`src/rtl/lc3b_types.sv`:
```
// Shared types for the performance-counter register window.
package lc3b_types;

    typedef logic [15:0] lc3b_word;

    typedef enum logic [1:0] {
        IDLE    = 2'd0,
        CAPTURE = 2'd1,
        CLEAR   = 2'd2,
        RESP    = 2'd3
    } perf_state_t;

    localparam lc3b_word   PERF_BASE_ADDR = 16'hFF00;
    localparam logic [3:0] PERF_ID_INDEX  = 4'hF;

endpackage

```
`src/rtl/perf_addr_decode.sv`:
```
// Combinational decode of a byte address into window hit and register index.
module perf_addr_decode
    import lc3b_types::*;
#(
    parameter int       NUM_COUNTERS = 8,
    parameter lc3b_word BASE_ADDR    = PERF_BASE_ADDR
) (
    input  lc3b_word    address,
    output logic        hit,
    output logic [3:0]  index,
    output logic        index_valid
);

    logic unused_byte_sel;

    assign hit             = (address[15:5] == BASE_ADDR[15:5]);
    assign index           = address[4:1];
    assign index_valid     = int'(index) < NUM_COUNTERS;
    assign unused_byte_sel = address[0];

endmodule

```
`src/rtl/perf_counter_reader.sv`:
```
// Memory-mapped reader/clearer for performance counters.
// Define PERF_CLEAR_ON_READ_EN to make counter reads destructive.
module perf_counter_reader
    import lc3b_types::*;
#(
    parameter int       NUM_COUNTERS = 8,
    parameter lc3b_word BASE_ADDR    = PERF_BASE_ADDR
) (
    input  logic                    clk,
    input  logic                    reset,
    input  lc3b_word                count_in [NUM_COUNTERS],
    input  logic                    mem_read,
    input  logic                    mem_write,
    input  lc3b_word                mem_address,
    input  lc3b_word                mem_wdata,
    output logic                    mem_resp,
    output lc3b_word                mem_rdata,
    output logic [NUM_COUNTERS-1:0] clear_out
);

    perf_state_t state, next_state;

    logic       hit;
    logic [3:0] index;
    logic       index_valid;

    logic       req_read;
    logic       req_clr;
    logic       req_valid;
    logic [3:0] req_index;
    lc3b_word   hold;
    lc3b_word   rd_value;
    logic [NUM_COUNTERS-1:0] sel;

    logic accept;
    logic unused_wdata;

    assign unused_wdata = ^mem_wdata[15:1];

    perf_addr_decode #(
        .NUM_COUNTERS(NUM_COUNTERS),
        .BASE_ADDR   (BASE_ADDR)
    ) u_decode (
        .address    (mem_address),
        .hit        (hit),
        .index      (index),
        .index_valid(index_valid)
    );

    assign accept = (state == IDLE) && hit && (mem_read || mem_write);

    always_ff @(posedge clk) begin
        if (reset) state <= IDLE;
        else       state <= next_state;
    end

    // Request fields are captured once so later bus changes are ignored.
    always_ff @(posedge clk) begin
        if (reset) begin
            req_read  <= 1'b0;
            req_clr   <= 1'b0;
            req_valid <= 1'b0;
            req_index <= 4'h0;
        end else if (accept) begin
            req_read  <= mem_read;
            req_clr   <= mem_wdata[0];
            req_valid <= index_valid;
            req_index <= index;
        end
    end

    always_ff @(posedge clk) begin
        if (reset)                 hold <= '0;
        else if (state == CAPTURE) hold <= rd_value;
    end

    always_comb begin
        rd_value = '0;
        sel      = '0;
        for (int i = 0; i < NUM_COUNTERS; i++) begin
            if (req_valid && req_index == 4'(i)) begin
                rd_value = count_in[i];
                sel[i]   = 1'b1;
            end
        end
        if (req_index == PERF_ID_INDEX) rd_value = 16'(NUM_COUNTERS);
    end

    always_comb begin
        next_state = state;
        unique case (state)
            IDLE: begin
                if (hit && mem_read)       next_state = CAPTURE;
                else if (hit && mem_write) next_state = CLEAR;
            end
            CAPTURE: next_state = RESP;
            CLEAR:   next_state = RESP;
            RESP:    next_state = IDLE;
            default: next_state = IDLE;
        endcase
    end

    always_comb begin
        mem_resp  = 1'b0;
        mem_rdata = '0;
        clear_out = '0;
        unique case (state)
            CLEAR: begin
                if (req_clr) begin
                    if (req_index == PERF_ID_INDEX) clear_out = '1;
                    else                            clear_out = sel;
                end
            end
            RESP: begin
                mem_resp = 1'b1;
                if (req_read) mem_rdata = hold;
`ifdef PERF_CLEAR_ON_READ_EN
                if (req_read) clear_out = sel;
`endif
            end
            default: ;
        endcase
    end

endmodule

```
`config.mk`:
```
export PLATFORM = asap7
export DESIGN_NAME = perf_counter_reader
export DESIGN_NICKNAME = d
export VERILOG_FILES = /design/src/rtl/lc3b_types.sv /design/src/rtl/perf_addr_decode.sv /design/src/rtl/perf_counter_reader.sv
export SDC_FILE = /design/constraint.sdc
export NUM_CORES = 1
export LEC_CHECK = 0
export ABC_AREA = 1
export CAP_MARGIN = 5
export CORE_ASPECT_RATIO = 0.7
export CORE_MARGIN = 1.5
export CORE_UTILIZATION = 45
export CORNER = TC
export DETAILED_ROUTE_END_ITERATION = 8
export DONT_BUFFER_PORTS = 1
export MAX_ROUTING_LAYER = M5
export PLACE_DENSITY_LB_ADDON = 0.3
export SLEW_MARGIN = 20
export SYNTH_ARGS = -nofsm -noshare
export SYNTH_HDL_FRONTEND = slang
export SYNTH_SLANG_ARGS = --single-unit
```
`constraint.sdc`:
```
# times in ps, capacitances in fF
create_clock -name clk -period 270 [get_ports clk]
set_input_delay 27 -clock clk [delete_from_list [all_inputs] [get_ports clk]]
set_output_delay 27 -clock clk [all_outputs]
set_load 1 [all_outputs]
```
* Word-level counts from Yosys, hierarchy flattened *
Index checks and enable logic that the tools add are counted.
W data, S select, Z words.

storage, ports and cells
  input port bits = 164
  flip-flop bits (word level) = 25
  logic and storage cells = 62
  output and inout port bits = 25

operators by class
  muxes and demuxes = 26
  reductions and logical operators = 16
  magnitude comparators = 1
  eq/ne operators = 13

operator list
  operator                count
  $mux W16                11
  $mux W8                 3
  $eq A4 B3 Y1 const B    4
  $logic_and A1 B1 Y1     12
  $eq A11 B11 Y1 const B  1
  $mux W1                 9
  $eq A4 B2 Y1 const B    2
  $pmux W2 S3             1
  $eq A2 B2 Y1 const B    2
  $eq A4 B1 Y1 const B    1
  $eq A4 B4 Y1 const B    1
  $logic_not A4 Y1        1
  $lt A4 B4 Y1 const B    1
  $mux W2                 2
  $ne A3 B1 Y1 const B    1
  $eq A2 B1 Y1 const B    1
  $logic_not A2 Y1        1
  $reduce_or A2 Y1        1
  $logic_or A1 B1 Y1      1

* Longest topological paths before layout *
  depth after elaboration = 11
  mapped depth = 9

* Cells and area by module *
Synthesis repeated with hierarchy kept, for this count alone.

unflattened totals
  cell total of the unflattened synthesis = 391
  area, all modules = 46.350 sq um

by module, submodules not included
  module               times used  cells an instance  area an instance (sq um)
  perf_counter_reader  1           375                44.790
  perf_addr_decode     1           16                 1.560

* Worst setup path before layout *
OpenSTA, ideal clock, no wires.

  path type = flip-flop to output port
  from = reg req_index[3]
  to = out clear_out[4]
  path buffers = 1
  setup slack = 38.0 ps
  arrival time = 205.0 ps
  data required time = 243.0 ps
  stages on the path, launching flop included = 7
  cell sequence = DFFHQNx1 -> INVx2 -> NOR2x2 -> BUFx3 -> NAND2x2 -> INVx1 -> OA21x2

between the ends
  longest elaborated chain between the ends = 6

ends and longest elaborated chain
  element                 RTL line                    source
  start, declared         perf_counter_reader.sv:30   logic [3:0] req_index;
  start signal, assigned  perf_counter_reader.sv:68   req_index <= index;
  $eq A4 B3 Y1            perf_counter_reader.sv:81   if (req_valid && req_index == 4'(i)) begin
  $logic_and A1 B1 Y1     perf_counter_reader.sv:81
  $mux W1                 perf_counter_reader.sv:81
  $mux W8 (*)             perf_counter_reader.sv:110  if (req_index == PERF_ID_INDEX) clear_out = '1;
  $mux W8 (*)             perf_counter_reader.sv:109  if (req_clr) begin
  $mux W8 (*)             perf_counter_reader.sv:107  unique case (state)
  end, declared           perf_counter_reader.sv:18   output logic [NUM_COUNTERS-1:0] clear_out

Mark *: on every way between the ends. The rest lies on a longest branch, timed or not.

* Worst setup path in the final report *
  from = reg req_index[0]
  to = out clear_out[4]

Same word-level chain as after synthesis.

==> metrics.cfg <==
[run_status]
status = finished, violations left
failed_checks = negative hold slack

[sta]
whs_ps = -0.310
worstMarginPinSlew_ps = 98.9
max_freq_mhz = 3750
finalSetupViolations = 0
hold_violations = 1
min_period_ps = 267
rsz0062_at_grt = true
max_slew_margin_pct = 69.1
clock_skew_ps = 2.80
slew_viol_final = 0
tns_ps = 0
fin_crit_sh_pct = 98.8

[synth]
ys_types = 27
synth_compound_area_share_pct = 26.6
synthSimpleGateAreaFrac_pct = 45.1
yosys_warnings = 1
syn_nets = 559
synthXorXnorAreaFrac_pct = 0
syn_inst = 395
syn_area_per_cell_um2 = 0.115
ys_ff_latch = 25
yosys.area_share.adder_pct = 0
synth_comb_area_leader = simple AND/OR/NAND/NOR gates
synthesis.area_um2 = 45.6
seq_area_frac_synth_pct = 16.0

[cells_and_area]
nets = 693
fillers = 502
final_core_util_pct = 60.6
area_delta_synth_final_pct = 29.1
drive_gt1_share_pct = 38.4
multiInputGateArea_um2 = 33.2
seq_area_um2 = 7.29
num_antenna_cells = 0

[drt]
num_vias = 4106
dr.pass1.iters = 4
route.detailed.drc = 0
postRouteAntennaNets = 0
via_per_inst = 6.98
drt_iter0_markers = 36
drt_wl_total_um = 1450
avgRoutedWirePerCell_um = 2.46

[power]
netSwitchingPower_w = 0.0000597
pwr-share-comb_pct = 17.5
clkPwrFrac_pct = 37.6
netSwitchingFraction_pct = 23.9
worst_ir_drop_vdd_mv = 1.80
powerDensity_mw_per_mm2 = 4260
intPower_w = 0.000191
p_leak_nw = 61.2
power_w = 0.000250
pwr-share-seq_pct = 44.8

[die]
fp-row-count = 30
die-area_um2 = 172
initial_core_util_pct = 46.9
coreArea_um2 = 97.1
dieWidth_um = 15.0
die_y_um = 11.4
io_pins = 189

[worst_setup_path]
cp_top_family = flip-flops
cp_cell_sequence = BUFx3, OR4x1, INVx2, OA21x2
worstPathMaxFanout = 8
max_stage_delay_ps = 61
start_kind = flop
cp.buffers_inverters = 2
arrival_ps = 240
rrSetupSlack_ps = 5
end_kind = primary output
crit_required_ps = 243
crit_slowest_cell = DFFHQNx1
crit_type = reg2out

[clock_tree]
clockBufferDepth = 2
htree_levels = 1
clk_pin_slew_worst_paths_ps = 30
cts_tree = done
cts.sinks = 25
cts_buffers = 3
clk_latency_ps = 55
cts_root_buffer = BUFx4

[global_route]
grt_overflow = 0
grt_max_degree = 25
grt_pass1_vias = 3908
grt_pass1_wl_um = 2110
track_usage_pct = 12.7

[placed_design]
hpwl_um = 1130
gp_congestion = 0.636
port-buffer-count = 0

[hold_path]
min-delay-path-class = in2reg

[flow_run]
drv_cap = 0

-- power by group through the flow --
stage	clock, W	combinational [W]	sequential, W
detailed placement	0	0.0000187	0.000117
finish	0.0000942	0.0000439	0.000112
floorplan	0	0.0000187	0.000117
global route	0.0000978	0.0000458	0.000112
global placement	0	0.0000183	0.000117
CTS	0.0000948	0.0000432	0.000112
-- path summary, 6_finish.rpt --
| kind | from | to | cells past startpoint |
|---|---|---|---|
| setup / recovery | req_index[0] | clear_out[4] | 4 |
| hold / removal | count_in[48] | hold[0] | 4 |
| setup reg to reg | req_index[0] | hold[15] | 8 |
| hold reg to reg | req_clr | req_clr | 3 |
-- what timing repair did --
item                                    CTS  global route
resized for setup                        15            14
endpoints found under the setup margin   24            32
pin swaps                                 7            11
hold buffers                            101             0
hold endpoints to repair                 25             0
setup buffers                            15            14
-- layout by cell type, fill, tap and decap left out, types with 7 or more instances in the layout --
cell type / netlist / routed
AOI211x1: 8 / 8
DFFHQNx1: 25 / 25
AOI21x1: 22 / 22
NAND2x1: 34 / 29
AO21x1: 23 / 23
INVx2: 5 / 10
INVx1: 68 / 61
AND3x1: 11 / 11
NOR3x1: 10 / 10
OA21x2: 9 / 9
OAI21x1: 25 / 25
NAND3x1: 53 / 52
NAND2x2: 2 / 7
BUFx2: 6 / 101
AND2x2: 12 / 12
NOR2x1: 45 / 43
BUFx3: 6 / 37
OAI22x1: 13 / 13
-- per-stage QoR --
step / setup slack (ps) / cells / instance area [µm²] / hold WS [ps]
after floorplan: 38.0 / 395 / 45.6 / 32.3
after global placement: 13.0 / 454 / 47.0 / 26.7
after detailed placement: 12.5 / 454 / 47.0 / 26.5
after CTS: -1.90 / 574 / 56.9 / 0.000840
after global routing: -2.85 / 588 / 58.8 / 0.417
final: 3.19 / 588 / 58.8 / -0.310
-- routing by layer --
layer  up-vias  GRT usage, %  wire (µm)
M1        1561             -          -
M5           0          4.15        100
M4          93          5.25        232
M6           0             -          0
M3         394          16.3        571
M7           -             -          0
M2        2058          22.4        542
-- cells in the mapped netlist (all sizes together) --
library cell,n,share of area (%)
AND2,14,2.9
AND3,13,3.0
AO21,23,4.4
AOI21,22,5.6
AOI211,8,3.1
AOI221,2,0.90
BUF,19,5.0
DFFHQN,25,16
INV,74,7.3
NAND2,36,7.2
NAND3,53,19
NOR2,48,9.6
NOR3,10,3.5
OA21,9,2.0
OAI21,25,6.4
OAI22,13,4.2
OR4,1,0.22
-- tightest hold or removal path, delay by kind of cell --
| kind | cells | cell delay, ps |
|---|---|---|
| and+or+nand+nor | 3 | 35 |
| AOI/OAI and AO/OA | 1 | 11 |
-- state kept, by name, summed over array words and instances, names as in the netlist --
name       cells
req_valid      1
hold          16
req_clr        1
state          2
req_index      4
req_read       1
-- logic make-up after synthesis --
logic type             count (synthesis)
AND/OR/NAND/NOR                      175
AO/OA/AOI/OAI                        102
buffers and inverters                 93
flip-flops                            25
-- layout make-up --
| class | instances | share of cell area, % |
|---|---|---|
| Tap cell | 60 | 2.97 |
| Sequential cell | 25 | 12.4 |
| Timing Repair Buffer | 148 | 21.0 |
| Inverter | 74 | 5.90 |
| Multi-Input combinational cell | 277 | 56.5 |
| Clock buffer | 4 | 1.26 |
Note: power is estimated with default switching activity, not from simulation.
